[src/rtl/decoder_scan_ctrl_pkg.sv]
// Shared definitions for the decoder scan sequencer: FSM state encoding and
// the default dwell-count width.
package decoder_scan_ctrl_pkg;

  localparam int DIV_W_DEFAULT = 8;

  typedef enum logic [1:0] {
    ST_IDLE  = 2'd0,
    ST_DWELL = 2'd1,
    ST_GAP   = 2'd2
  } scan_state_e;

endpackage

[src/rtl/decoder_scan_ctrl_mask_next_sel.sv]
// Picks the next enabled decoder line: the lowest set mask bit strictly above
// cur, or the lowest set bit overall when from_start is high.
module mask_next_sel (
  input  logic [3:0] mask,
  input  logic [1:0] cur,
  input  logic       from_start,
  output logic [1:0] nxt,
  output logic       found
);

  always_comb begin
    // NOTE: every output gets a default before the loop so no latch is inferred.
    nxt   = 2'd0;
    found = 1'b0;
    // Walk downwards so the last hit left standing is the lowest qualifying bit.
    for (int i = 3; i >= 0; i--) begin
      if (mask[i] && (from_start || (2'(i) > cur))) begin
        nxt   = 2'(i);
        found = 1'b1;
      end
    end
  end

endmodule

[src/rtl/decoder_scan_ctrl.sv]
// Scan sequencer feeding the 2-to-4 decoder: walks the enabled lines in index
// order, holds each for div+1 cycles, then blanks for one cycle with en=0.
module decoder_scan_ctrl
  import decoder_scan_ctrl_pkg::*;
#(
  parameter int DIV_W = DIV_W_DEFAULT
) (
  input  logic             clk,
  input  logic             rst,
  input  logic             start,
  input  logic             stop,
  input  logic             oneshot,
  input  logic [DIV_W-1:0] div,
  input  logic [3:0]       mask,
  output logic             en,
  output logic             a,
  output logic             b,
  output logic             busy,
  output logic             done
);

  scan_state_e      state_q, state_d;
  logic [DIV_W-1:0] cnt_q, cnt_d;
  logic [DIV_W-1:0] div_q, div_d;
  logic [3:0]       mask_q, mask_d;
  logic [1:0]       idx_q, idx_d;
  logic             en_q, en_d;
  logic             busy_q, busy_d;
  logic             done_q, done_d;

  logic [1:0]       step_idx, first_idx;
  logic             step_found, first_found;

  // Next line within the current pass, from the latched mask.
  mask_next_sel u_step (
    .mask       (mask_q),
    .cur        (idx_q),
    .from_start (1'b0),
    .nxt        (step_idx),
    .found      (step_found)
  );

  // First line of a fresh pass, from the live mask (start and wrap points).
  mask_next_sel u_first (
    .mask       (mask),
    .cur        (2'd0),
    .from_start (1'b1),
    .nxt        (first_idx),
    .found      (first_found)
  );

  always_comb begin
    state_d = state_q;
    cnt_d   = cnt_q;
    div_d   = div_q;
    mask_d  = mask_q;
    idx_d   = idx_q;
    en_d    = en_q;
    busy_d  = busy_q;
    done_d  = 1'b0;

    if (stop) begin
      state_d = ST_IDLE;
      en_d    = 1'b0;
      busy_d  = 1'b0;
    end else begin
      case (state_q)
        ST_IDLE: begin
          en_d   = 1'b0;
          busy_d = 1'b0;
          if (start) begin
            div_d  = div;
            mask_d = mask;
            if (first_found) begin
              state_d = ST_DWELL;
              idx_d   = first_idx;
              en_d    = 1'b1;
              busy_d  = 1'b1;
              cnt_d   = div;
            end else begin
              done_d = 1'b1;
            end
          end
        end

        ST_DWELL: begin
          if (cnt_q == '0) begin
            state_d = ST_GAP;
            en_d    = 1'b0;
          end else begin
            cnt_d = cnt_q - DIV_W'(1);
          end
        end

        ST_GAP: begin
          if (step_found) begin
            state_d = ST_DWELL;
            idx_d   = step_idx;
            en_d    = 1'b1;
            cnt_d   = div_q;
          end else if (oneshot) begin
            state_d = ST_IDLE;
            busy_d  = 1'b0;
            done_d  = 1'b1;
          end else begin
            // Continuous wrap: the mask is re-sampled, the dwell length is not.
            mask_d = mask;
            if (first_found) begin
              state_d = ST_DWELL;
              idx_d   = first_idx;
              en_d    = 1'b1;
              cnt_d   = div_q;
            end else begin
              state_d = ST_IDLE;
              busy_d  = 1'b0;
            end
          end
        end

        default: begin
          state_d = ST_IDLE;
          en_d    = 1'b0;
          busy_d  = 1'b0;
        end
      endcase
    end
  end

  always_ff @(posedge clk) begin
    // NOTE: state registers use non-blocking assignments so every flop samples pre-edge values.
    if (rst) begin
      state_q <= ST_IDLE;
      cnt_q   <= '0;
      div_q   <= '0;
      mask_q  <= '0;
      idx_q   <= '0;
      en_q    <= 1'b0;
      busy_q  <= 1'b0;
      done_q  <= 1'b0;
    end else begin
      state_q <= state_d;
      cnt_q   <= cnt_d;
      div_q   <= div_d;
      mask_q  <= mask_d;
      idx_q   <= idx_d;
      en_q    <= en_d;
      busy_q  <= busy_d;
      done_q  <= done_d;
    end
  end

  assign en   = en_q;
  assign a    = idx_q[1];
  assign b    = idx_q[0];
  assign busy = busy_q;
  assign done = done_q;

endmodule

[config.mk]
export PLATFORM = asap7
export DESIGN_NAME = decoder_scan_ctrl
export DESIGN_NICKNAME = d
export VERILOG_FILES = /design/src/rtl/decoder_scan_ctrl_pkg.sv /design/src/rtl/decoder_scan_ctrl_mask_next_sel.sv /design/src/rtl/decoder_scan_ctrl.sv
export SDC_FILE = /design/constraint.sdc
export NUM_CORES = 1
export LEC_CHECK = 0
export BUFFER_PORTS_ARGS = -buffer_cell BUFx2_ASAP7_75t_R
export CELL_PAD_IN_SITES_DETAIL_PLACEMENT = 1
export CELL_PAD_IN_SITES_GLOBAL_PLACEMENT = 1
export CORE_MARGIN = 1
export CORE_UTILIZATION = 50
export CORNER = BC
export DETAILED_ROUTE_END_ITERATION = 7
export PLACE_DENSITY = 0.94
export SLEW_MARGIN = 15
export SYNTH_ARGS = -nofsm -noshare
export SYNTH_HDL_FRONTEND = slang
export SYNTH_SLANG_ARGS = --single-unit
export TNS_END_PERCENT = 100
[constraint.sdc]
# times in ps, capacitances in fF
create_clock -name clk -period 337 [get_ports clk]
set_input_delay 33.7 -clock clk [delete_from_list [all_inputs] [get_ports clk]]
set_output_delay 33.7 -clock clk [all_outputs]
set_load 0.5 [all_outputs]
Word-level counts from Yosys, hierarchy flattened:

Cells that the tools add are included.

* register bits: 27
* input bits: 17
* output and inout bits: 5
* logic and storage cells: 93

* add/sub/neg operators: 1
* order comparisons: 3
* equality and inequality tests: 11
* muxes and demuxes: 53
* bitwise logic cells: 2
* reduce and logical (&&, ||, !) cells: 15

Operators by type and width (count)
* two-way mux 8 bit: 6
* two-way mux 2 bit: 14
* case mux 8 bit (3 select lines): 1
* two-way mux 1 bit: 23
* two-way mux 4 bit: 3
* != test 2 bit, second input constant: 6
* AND reduction 3 bit: 4
* != test 3 bit, second input constant: 3
* zero test 8 bit: 1
* case mux 4 bit (2 select lines): 1
* subtractor 8 x 1 -> 8 bit, second input constant: 1
* AND reduction 7 bit: 1
* case mux 1 bit (3 select lines): 2
* case mux 2 bit (3 select lines): 1
* AND reduction 5 bit: 1
* > comparator 2 bit, first input constant: 2
* case mux 2 bit (2 select lines): 1
* AND reduction 4 bit: 1
* logical AND 1 bit: 3
* nonzero test 3 bit: 1
* equality test 2 x 1 -> 1 bit, second input constant: 1
* equality test 2 bit, second input constant: 1
* > comparator 1 x 2 -> 1 bit, first input constant: 1
* zero test 2 bit: 1
* 4 further kinds: 5

Logic depth before layout (Yosys ltp):

Gate-level depths: netlist of the first run.

* depth after elaboration: 8
* gate-level depth with buffers: 7
* depth with buffers taken out: 5

Hierarchy:

A second synthesis of the first run with hierarchy kept.

* cell total of the unflattened synthesis: 226
* area total of the unflattened synthesis: 26.798 um^2

Modules (own cells, without submodules)
* decoder_scan_ctrl: instances 1, cells an instance 187, area an instance 23.299 um^2, seq. area each 7.873 um^2
* mask_next_sel (u_step): instances 1, cells an instance 20, area an instance 1.822 um^2, seq. area each 0.000 um^2
* mask_next_sel (u_first): instances 1, cells an instance 19, area an instance 1.677 um^2, seq. area each 0.000 um^2

Worst setup path after synthesis of the first run:

No wires, ideal clock.

* kind: reg-to-reg
* start: register cnt_q[1]
* end: register cnt_q[5]
* setup time: 14.2 ps
* arrival: 169.8 ps
* required time: 322.8 ps
* setup slack: 153.0 ps
* stages on the path, launching flop included: 6
* path buffers: 0
* period minus slack after synthesis: 184.0 ps
* path through: DFFHQNx1 > AND5x2 > NAND3x2 > OAI22x1 > OR3x4 > OAI22x1

* word-level cells in the longest chain between the ends: 3
* elaborated cells between the ends (all ways): 6
* classes of those cells: add/sub (1); eq/ne (1); mux (2); reduce/logical (2)

RTL lines
* start, declared: RTL line decoder_scan_ctrl.sv:23 `logic [DIV_W-1:0] cnt_q, cnt_d;`
* start signal, assigned: RTL line decoder_scan_ctrl.sv:142 `cnt_q <= cnt_d;`
* subtractor 8 x 1 -> 8 bit / zero test 8 bit (equally long branches): RTL line decoder_scan_ctrl.sv:91, decoder_scan_ctrl.sv:87
* two-way mux 8 bit / != test 2 bit (equally long branches)
* case mux 8 bit (3 select lines) / AND reduction 7 bit (equally long branches)

Several ways; a longest one is shown, not always the timed one. The select of a mux whose other input is x is not followed.
A chain may end at the register's enable or synchronous reset.

Worst setup path after layout of the first run:

* start: register state_q[0]
* end: register cnt_q[5]

* word-level cells in the longest chain between the ends: 3
* elaborated cells between the ends (all ways): 11
* classes of those cells: eq/ne (7); mux (1); reduce/logical (3)

RTL lines
* start, declared: RTL line decoder_scan_ctrl.sv:22 `scan_state_e state_q, state_d;`
* start signal, assigned: RTL line decoder_scan_ctrl.sv:141 `state_q <= state_d;`
* equality test 2 bit, or another cell as far along: RTL line decoder_scan_ctrl.sv:67 `case (state_q)`
* != test 3 bit (no source line), or another cell as far along
* AND reduction 7 bit (no source line)

Several ways; a longest one is shown, not always the timed one.

==> impl_results.md, run 1 <==
* Placeable Area at between 40 and 50 µm²
* First-pass GRT wire length at about 830 µm
* Sequential power share at between 40% and 50%
* Initial DRT Pass Iterations at 4
* Clock power share at 19.8%
* Number of diodes at 0
* GPL Wtd Cong at 0.4956
* Crit path max-delay family: flip-flops
* Resized cells post-CTS at 0
* Critical-path top delay cell: DFFHQNx1
* WP buf/inv at 1
* M2 wire length at roughly 200 µm
* Synth Instances at between 200 and 250
* Post-route DRC at 0
* Mean Syn Cell Area at around 0.12 µm²
* CTS tree: built
* Fin. Hold Viols at 0
* Cell Int Power at between 0.15 and 0.2 mW
* Fin crit period at approximately 230 ps
* CP endpoint kind: flip-flop
* Vias in the first global route at 1889
* Final setup vio count at 0
* Slew margin rel. at 67.97%
* DIE HEIGHT at just over 9 µm
* Worst min path class: in -> reg
* Mapped Area at ~25 µm²
* LEAKAGE at 16.14 nW
* Initial Utilization at around half
* Post-synthesis sequential area ratio at 29.92%
* CP Data Required Time at roughly 370 ps
* RSZ-0062 raised after global routing: no
* Hold Worst Slack at about 12 ps
* Routed M3 length at 244 µm
* Cell chain of the critical path: INVx2 > AOI211x1 > OA211x2 > OR3x4 > OAI22x1
* Clock skew at about 4.4 ps
* Switching share of total power at between 30% and 40%
* Crit path launch: state_q[0]
* Logic pwr share at between 30% and 40%
* Ports at 22
* Syn_nets at 220
* WS Path Type: reg -> reg
* Share of cells above drive strength 1 at 35.32%
* Max cap viols at 0
* Skew-Pair Late Insertion Delay at 40 ps
* First DRT Iteration DRCs at between 50 and 60
* Port Buf Inserts at 21
* DIE AREA at approximately 83 µm²
* Die Width at between 9 and 10 µm
* Startpoint Class: flip-flop
* Worst R2R Start: state_q[0]
* Power density cells at 10360 nW/µm²
* Peak supply drop at between 0.002 and 0.0025 V
* Vias per cell at 6.937
* Clock root cell: BUFx2
* Synth Register Bits at 26
* Worst-path clk slew at 36 ps
* Rows at 26
* Tightest Pin Transition at 102.5 ps
* Worst path arrival time at 255 ps
* Status: completed
* DP Wirelength at roughly 380 µm
* CP max FO at 17
* Worst Min Path Start: div[6]
* Final wirelength at about 500 µm
* CP peak stage delay at roughly 78 ps
* Routed wl M4 at roughly 33 µm
* Total grt overflow at 0
* Switch Pwr at 0.09223 mW
* Nets at about 240
* Post-route ant nets at 0
* Fmax achieved at roughly 4400 MHz
* GRT Overall Usage at 7.945%
* CTS H-tree lvls at 1
* Period utilization at 67.36%
* Slew Viols, Final at 0
* Distinct cells, synth at 36
* Ys Warns at 1
* Setup bufs post-CTS at 0
* FILL cells at between 300 and 400
* P&R area growth vs syn at 9.206%
* Clk buf depth at 2
* Sum Neg Setup Slack at 0 ps
* CTS Hold Buffers Added at 0
* Vias at about 1.9k
* Largest net degree at the start of global routing at 18
* Num Clock Sinks at 26
* DR WL/cell at around 1.8 µm
* TritonCTS buffer count at 3
==> layout make-up <==
class / instances / area, µm² / area share [%]
timing repair buffer: 22 / 1.618 / 5.848
clock buffer: 4 / 0.3353 / 1.212
multi-input combinational: 143 / 15.56 / 56.22
tap: 52 / 1.516 / 5.479
sequential: 26 / 7.582 / 27.40
inverter: 23 / 1.064 / 3.846
==> cell usage in the layout, fill, tap and decap left out, types with 8 or more instances in the layout <==
master    netlist  routed
AND2x2          8       8
NAND2x1        20      20
NOR2x1         14      14
OA211x2        19      19
OA21x2          9       9
AND3x1          9       9
DFFHQNx1       26      26
AO21x1         14      14
BUFx2           6      24
OR3x1           8       8
INVx1          21      21
==> state kept, by name, indices dropped and copies added, names as in the netlist <==
name,cells
cnt_q,8
div_q,8
mask_q,3
idx_q,2
state_q,2
busy,1
done,1
en,1
==> synthesized netlist by cell type, drive strengths merged <==
cell,n,area (µm²)
AND2,8,0.6998
AND3,9,0.7873
AND4,1,0.1021
AND5,3,0.5249
AO21,14,1.225
AO211,2,0.4666
AO22,4,0.5249
AO221,2,0.2916
AO222,1,0.1750
AO32,6,0.6998
AOI21,2,0.2333
AOI211,4,0.6998
AOI22,2,0.2916
BUF,11,1.137
DFFHQN,26,7.582
INV,23,1.064
NAND2,20,1.750
NAND3,1,0.2916
NOR2,15,1.371
OA21,9,0.9185
OA211,19,2.216
OAI21,3,0.3499
OAI22,2,0.2916
OR2,3,0.2624
OR3,10,0.9331
OR4,1,0.1166
XNOR2,1,0.1750
XOR2,1,0.1604
==> stage by stage <==
| step | util, % | std cells | cell area, µm² | setup WS [ps] | total power, mW |
|---|---|---|---|---|---|
| after floorplan | - | 203 | 25.34 | 153.0 | 0.2218 |
| after global placement | 55.05 | 266 | 27.34 | 118.1 | 0.2327 |
| after detailed placement | 55.05 | 266 | 27.34 | 114.1 | 0.2339 |
| after CTS | 55.73 | 270 | 27.67 | 109.8 | 0.2877 |
| after global routing | 55.73 | 270 | 27.67 | 104.2 | 0.2961 |
| final | 55.73 | 270 | 27.67 | 110.0 | 0.2867 |
==> kinds of logic (layout without fill, tap and decap cells) <==
kind of cell | after synthesis | count (layout) | share of synthesized area [%]
and+or+nand+nor | 71 | 71 | 26.99
AOI/OAI and AO/OA | 70 | 70 | 33.08
buffers and inverters | 34 | 49 | 8.688
DFF | 26 | 26 | 29.92
xor gates and xnor gates | 2 | 2 | 1.323
==> per-layer routing <==
| layer | part of all wire, % | track usage [%] | up-vias |
|---|---|---|---|
| M1 | - | - | 756 |
| M5 | 3.6 | 2.417 | 0 |
| M4 | 6.7 | 1.593 | 20 |
| M7 | 0 | 0 | - |
| M6 | 0 | 0 | 0 |
| M2 | 40 | 18.58 | 1019 |
| M3 | 49 | 15.83 | 78 |
==> path summary, 6_finish.rpt <==
check | end | slack [ps] | cells after the start
setup / recovery | cnt_q[5] | 110 | 5
hold / removal | div_q[6] | 12 | 2
setup reg to reg | cnt_q[5] | 110 | 5
hold reg to reg | en | 49 | 2
==> power by group through the flow <==
stage                     sequential, mW  combinational [mW]  clock, mW
final                              0.142              0.0885     0.0567
after global routing               0.142              0.0930     0.0607
after CTS                          0.141              0.0885     0.0578
after detailed placement           0.146              0.0882          0
after global placement             0.145              0.0873          0
after floorplan                    0.141              0.0808          0
No activity file was read; power rests on OpenSTA's default activity.
==> run 2, diff against run 1 <==
--- a/config.mk
+++ b/config.mk
@@ -9,10 +9,10 @@
 export CELL_PAD_IN_SITES_DETAIL_PLACEMENT = 1
 export CELL_PAD_IN_SITES_GLOBAL_PLACEMENT = 1
 export CORE_MARGIN = 1
-export CORE_UTILIZATION = 50
+export CORE_UTILIZATION = 46
 export CORNER = BC
 export DETAILED_ROUTE_END_ITERATION = 7
-export PLACE_DENSITY = 0.94
+export PLACE_DENSITY = 0.88
 export SLEW_MARGIN = 15
 export SYNTH_ARGS = -nofsm -noshare
 export SYNTH_HDL_FRONTEND = slang
==> constraint.sdc (replaced) <==
# times in ps, capacitances in fF
create_clock -name clk -period 216 [get_ports clk]
set_input_delay 21.6 -clock clk [delete_from_list [all_inputs] [get_ports clk]]
set_output_delay 21.6 -clock clk [all_outputs]
set_load 0.5 [all_outputs]
==> run 2 against run 1 <==
  * Non-clock buffer count grew 11
  * Routed wire length grew 4.2%
  * Sequential cell count is the same
  * Combinational power grew 68%
  * Critical endpoint unchanged
  * Critical path depth is the same
  * Worst hold slack lost 11 ps
  * Global-route usage shrank 0.36 points
  * Critical path type unchanged
  * Sequential power grew 52%
  * Sequential share of layout area shrank 0.88 points
  * Setup slack lost 93 ps
==> impl_results.md, run 2 (same netlist as run 1, synthesis figures left out) <==
* Top Registers: cnt_q (8), div_q (8), mask_q (3) (unchanged)
* CP peak stage delay at 58 ps (was 78 ps)
* Clock root cell: BUFx2 (unchanged)
* Post-route DRC at 0 (unchanged)
* DIE HEIGHT at 9.422 µm (was 9.118 µm)
* Port Buf Inserts at 21 (unchanged)
* RSZ-0062 raised after global routing: no (unchanged)
* Switching share of total power at 33.05% (was 32.17%)
* Die Width at 9.422 µm (was 9.118 µm)
* Initial Utilization at 47.33% (was 51.03%)
* Final wirelength at 516 µm (was 495 µm)
* Ports at 22 (unchanged)
* CTS tree: built (unchanged)
* Vias at 1946 (was 1873)
* Worst path arrival time at 230 ps (was 255 ps)
* Clock power share at 18.5% (was 19.8%)
* DP Wirelength at 399.3 µm (was 378.2 µm)
* GRT Overall Usage at 7.587% (was 7.945%)
* Worst Setup EP: cnt_q[5] (unchanged)
* Vias per cell at 6.876 (was 6.937)
* Fmax achieved at 5034 MHz (was 4405 MHz)
* Crit path max-delay family: compound AO/OA/AOI/OAI gates (was flip-flops)
* First-pass GRT wire length at 873 µm (was 829 µm)
* Crit path depth at 5 (unchanged)
* P&R area growth vs syn at 12.83% (was 9.206%)
* Critical-path top delay cell: DFFHQNx1 (unchanged)
* Worst-path clk slew at 36 ps (about the same)
* TritonCTS buffer count at 3 (unchanged)
* CP Data Required Time at 247 ps (was 365 ps)
* Nets at 247 (was 236)
* Period utilization at 91.98% (was 67.36%)
* GPL Wtd Cong at 0.5173 (was 0.4956)
* Fin. Hold Viols at 0 (unchanged)
* Number of diodes at 0 (unchanged)
* Rows at 27 (was 26)
* WS Path Type: reg -> reg (unchanged)
* Largest net degree at the start of global routing at 18 (unchanged)
* Power density cells at 15650 nW/µm² (was 10360 nW/µm²)
* Worst min path class: in -> reg (unchanged)
* R2r setup slk at 17 ps (was 110 ps)
* DR WL/cell at 1.823 µm (was 1.833 µm)
* Crit path launch: state_q[0] (unchanged)
* Fin crit period at 198.7 ps (was 227.0 ps)
* Routed wl M4 at 31 µm (was 33 µm)
* M2 wire length at 216 µm (was 199 µm)
* Logic pwr share at 33.3% (was 30.9%)
* Sum Neg Setup Slack at 0 ps (unchanged)
* DIE AREA at 88.77 µm² (was 83.14 µm²)
* Initial DRT Pass Iterations at 3 (was 4)
* Slew margin rel. at 68.87% (was 67.97%)
* FF-to-FF End: cnt_q[5] (unchanged)
* Final setup vio count at 0 (unchanged)
* Max cap viols at 0 (unchanged)
* Skew-Pair Late Insertion Delay at 39 ps (was 40 ps)
* Total grt overflow at 0 (unchanged)
* Most common cell after layout, fill and taps aside: BUFx2 (was DFFHQNx1)
* Status: completed (unchanged)
* Clk buf depth at 2 (unchanged)
* CTS H-tree lvls at 1 (unchanged)
* Cell chain of the critical path: INVx2 > AOI211x1 > OA211x2 > OR3x4 > OAI22x1 (unchanged)
* Most frequent cells in the layout: BUFx2, DFFHQNx1, INVx1 (was DFFHQNx1, BUFx2, INVx1)
* LEAKAGE at 17.12 nW (was 16.14 nW)
* Sequential power share at 48.2% (was 49.4%)
* Placeable Area at 53.54 µm² (was 49.66 µm²)
* Startpoint Class: flip-flop (unchanged)
* Vias in the first global route at 1823 (was 1889)
* Tightest Pin Transition at 99.62 ps (was 102.5 ps)
* Routed M3 length at 254 µm (was 244 µm)
* CP endpoint kind: flip-flop (unchanged)
* Cell Int Power at 0.2996 mW (was 0.1944 mW)
* CP max FO at 11 (was 17)
* Clock skew at 4.134 ps (was 4.388 ps)
* Resized cells post-CTS at 0 (unchanged)
* First DRT Iteration DRCs at 96 (was 59)
* Switch Pwr at 0.1479 mW (was 0.09223 mW)
* Num Clock Sinks at 26 (unchanged)
* Worst Reg-to-Reg Cells at 5 (unchanged)
* Worst R2R Start: state_q[0] (unchanged)
* WP buf/inv at 1 (unchanged)
* Share of cells above drive strength 1 at 38.43% (was 35.32%)
* Fin util at 53.40% (was 55.73%)
* Slew Viols, Final at 0 (unchanged)
* Peak supply drop at 0.003992 V (was 0.002338 V)
* Post-route ant nets at 0 (unchanged)
run 2: cell types whose count changed in the layout (fill, tap and decap cells not counted), sizes merged:
cell  change
BUF      +10
INV       +1
run 2: per-layer routing:
layer | up-vias | share of wire [%] | global-route usage [%]
M1 | 778 | - | -
M2 | 1058 | 42 | 18.42
M3 | 88 | 49 | 14.87
M4 | 22 | 6.0 | 1.444
M5 | 0 | 2.7 | 1.801
M6 | 0 | 0 | 0
M7 | - | 0 | 0
run 2: worst register-to-register path, stage by stage, from the launching register on:
cell	delay, ps
DFFHQNx1	58
INVx2	23
AOI211x1	12
OA211x2	43
OR3x4	43
OAI22x1	11
run 2: metrics by stage:
step	cells	setup WS [ps]	hold slack (ps)	cell area (µm²)	total power [mW]
global route	283	12.42	0.7412	28.59	0.4608
CTS	279	17.69	0.5699	28.30	0.4453
global placement	275	21.79	44.99	28.01	0.3677
detailed placement	275	20.98	45.34	28.01	0.3697
finish	283	17.33	1.333	28.59	0.4476
floorplan	203	32.01	30.82	25.34	0.3460
run 2: power by group through the flow:
stage	Clock, mW	Sequential (mW)	Combinational (mW)
finish	0.0828	0.216	0.149
global route	0.0870	0.217	0.157
CTS	0.0820	0.216	0.148
detailed placement	0	0.222	0.147
global placement	0	0.222	0.146
floorplan	0	0.220	0.126
run 2: final cells by class:
type	instances	area, µm²
clock inverters	1	0.07290
fillers	399	24.95
clock buffers	3	0.2187
inverters	23	1.064
repair buffers	33	2.522
multi-input cells	143	15.56
well taps	54	1.575
flip-flops and latches	26	7.582
run 2: worst min-delay path by stage:
stage	start	slack, ps	cells after the start	to
2_1_floorplan	stop	31	2	en
3_3_place_gp	div[6]	45	2	div_q[6]
3_5_place_dp	div[0]	45	2	div_q[0]
4_1_cts	div[0]	0.6	2	div_q[0]
5_1_grt	div[1]	0.7	2	div_q[1]
6_report	div[6]	1	2	div_q[6]
run 2: repair_timing:
| action | CTS | global route |
|---|---|---|
| endpoints found under the setup margin | 0 | 0 |
| endpoints found under the hold margin | 0 | 4 |
| hold buffers | 0 | 4 |
| setup buffers | 0 | 0 |
==> run 3, diff against run 2 <==
--- a/config.mk
+++ b/config.mk
@@ -6,10 +6,10 @@
 export NUM_CORES = 1
 export LEC_CHECK = 0
 export BUFFER_PORTS_ARGS = -buffer_cell BUFx2_ASAP7_75t_R
-export CELL_PAD_IN_SITES_DETAIL_PLACEMENT = 1
-export CELL_PAD_IN_SITES_GLOBAL_PLACEMENT = 1
+export CELL_PAD_IN_SITES_DETAIL_PLACEMENT = 0
+export CELL_PAD_IN_SITES_GLOBAL_PLACEMENT = 2
 export CORE_MARGIN = 1
-export CORE_UTILIZATION = 46
+export CORE_UTILIZATION = 38
 export CORNER = BC
 export DETAILED_ROUTE_END_ITERATION = 7
 export PLACE_DENSITY = 0.88
==> run 3 against run 2 <==
  * Maximum frequency rose by 0.53%
  * First-iteration DRC count fell by 63%
  * Routed wire length fell by 8.7%
  * Final area fell by 0.56%
  * Critical path type unchanged
  * Highest routed layer unchanged
==> impl_results.md, run 3 (same netlist as run 1, synthesis figures left out) <==
* Status: completed (unchanged)
* Clock skew at 3.338 ps (was 4.134 ps)
* Fin crit period at 197.6 ps (was 198.7 ps)
* Clock root cell: BUFx2 (unchanged)
* Final cell count without fillers at 283 (unchanged)
* Die Width at 10.17 µm (was 9.422 µm)
* Worst min path class: in -> reg (unchanged)
* Sum Neg Setup Slack at 0 ps (unchanged)
* Vias per cell at 6.364 (was 6.876)
* P&R area growth vs syn at 12.20% (was 12.83%)
* Placeable Area at 63.42 µm² (was 53.54 µm²)
* DR WL/cell at 1.664 µm (was 1.823 µm)
* WS Path Type: reg -> reg (unchanged)
* First DRT Iteration DRCs at 36 (was 96)
* Setup bufs post-CTS at 0 (unchanged)
* Placed cell areas at 28.21 µm² (was 28.01 µm²)
* Most common cell after layout, fill and taps aside: DFFHQNx1 (was BUFx2)
* DIE HEIGHT at 10.17 µm (was 9.422 µm)
* Slew margin rel. at 67.94% (was 68.87%)
* Most frequent cells in the layout: DFFHQNx1, BUFx2, INVx1 (was BUFx2, DFFHQNx1, INVx1)
* CP endpoint kind: flip-flop (unchanged)
* Vias at 1801 (was 1946)
* CP Data Required Time at 245 ps (was 247 ps)
* DIE AREA at 103.3 µm² (was 88.77 µm²)
* Slew Viols, Final at 0 (unchanged)
* Worst path arrival time at 226 ps (was 230 ps)
* Post-route ant nets at 0 (unchanged)
* Largest net degree at the start of global routing at 18 (unchanged)
* Rows at 29 (was 27)
* Worst-path clk slew at 32 ps (was 36 ps)
* Fin util at 44.83% (was 53.40%)
* Post-Layout Inst Area at 28.43 µm² (was 28.59 µm²)
* Top Registers: cnt_q (8), div_q (8), mask_q (3) (unchanged)
* Vias in the first global route at 1713 (was 1823)
* LEAKAGE at 16.98 nW (was 17.12 nW)
* Port Buf Inserts at 21 (unchanged)
* Clk buf depth at 2 (unchanged)
* GPL Wtd Cong at 0.5140 (was 0.5173)
* Period utilization at 91.49% (was 91.98%)
* GRT Overall Usage at 5.864% (was 7.587%)
* Tightest Pin Transition at 102.6 ps (was 99.62 ps)
* CP max FO at 16 (was 11)
* Initial Utilization at 39.95% (was 47.33%)
* CTS H-tree lvls at 1 (unchanged)
* CTS Hold Buffers Added at 0 (unchanged)
* Final setup vio count at 0 (unchanged)
* Max cap viols at 0 (unchanged)
* Ports at 22 (unchanged)
* RSZ-0062 raised after global routing: no (unchanged)
* Resized cells post-CTS at 0 (unchanged)
* Number of diodes at 0 (unchanged)
* Final wirelength at 471 µm (was 516 µm)
* Share of cells above drive strength 1 at 37.33% (was 38.43%)
* Fmax achieved at 5060 MHz (was 5034 MHz)
* TritonCTS buffer count at 3 (unchanged)
* CTS tree: built (unchanged)
* Pre-CTS setup slack at 21.07 ps (was 20.98 ps)
* Num Clock Sinks at 26 (unchanged)
* Worst Setup Slack, final at 18.38 ps (was 17.33 ps)
* Total grt overflow at 0 (unchanged)
* DP Wirelength at 355.4 µm (was 399.3 µm)
* Fin. Hold Viols at 0 (unchanged)
* Dpl cells at 280 (was 275)
* Post-route DRC at 0 (unchanged)
* Startpoint Class: flip-flop (unchanged)
* Peak supply drop at 0.002963 V (was 0.003992 V)
* Skew-Pair Late Insertion Delay at 37 ps (was 39 ps)
* Initial DRT Pass Iterations at 4 (was 3)
* First-pass GRT wire length at 776 µm (was 873 µm)
* Power density cells at 15330 nW/µm² (was 15650 nW/µm²)
* Nets at 244 (was 247)
-- run 3: cell types whose count changed in the layout (fill, tap and decap cells not counted) --
cell / before / now
BUFx2: 28 / 24
BUFx3: 8 / 9
INVx3: 1 / 0
-- run 3: critical path: stages, from the launching register on --
cell      delay (ps)
DFFHQNx1          58
BUFx3             23
AND3x1            26
NAND2x1           38
NAND2x1           17
OA211x2           21
-- run 3: layout make-up --
class	instances	area, µm²
fillers	344	34.99
multi-input cells	143	15.56
flip-flops and latches	26	7.582
repair buffers	30	2.318
well taps	58	1.691
inverters	23	1.064
clock buffers	3	0.2187
-- run 3: layer usage --
metal	wire length [µm]	global-route usage, %	vias to the layer above
M3	209	10.84	64
M1	-	-	771
M6	0	0	0
M5	16	2.015	0
M7	0	0	-
M4	32	1.168	14
M2	213	14.58	952
-- run 3: final timing paths --
kind,start,to,slack (ps),cells after the start
min,div[6],div_q[6],3,2
max,state_q[1],div_q[2],18,5
max reg2reg,state_q[1],div_q[2],18,5
min reg2reg,en,en,48,2
-- run 3: through the flow --
step / hold WS, ps / total power, mW
after global routing: 0.9738 / 0.4492
after floorplan: 30.82 / 0.3460
after detailed placement: 45.16 / 0.3685
final: 2.631 / 0.4360
after CTS: 1.877 / 0.4373
after global placement: 45.07 / 0.3694
-- run 3: power breakdown --
part	total [mW]	switching, mW	internal, mW
Combinational	0.147	0.0700	0.0772
Clock	0.0738	0.0546	0.0192
Sequential	0.215	0.0153	0.200
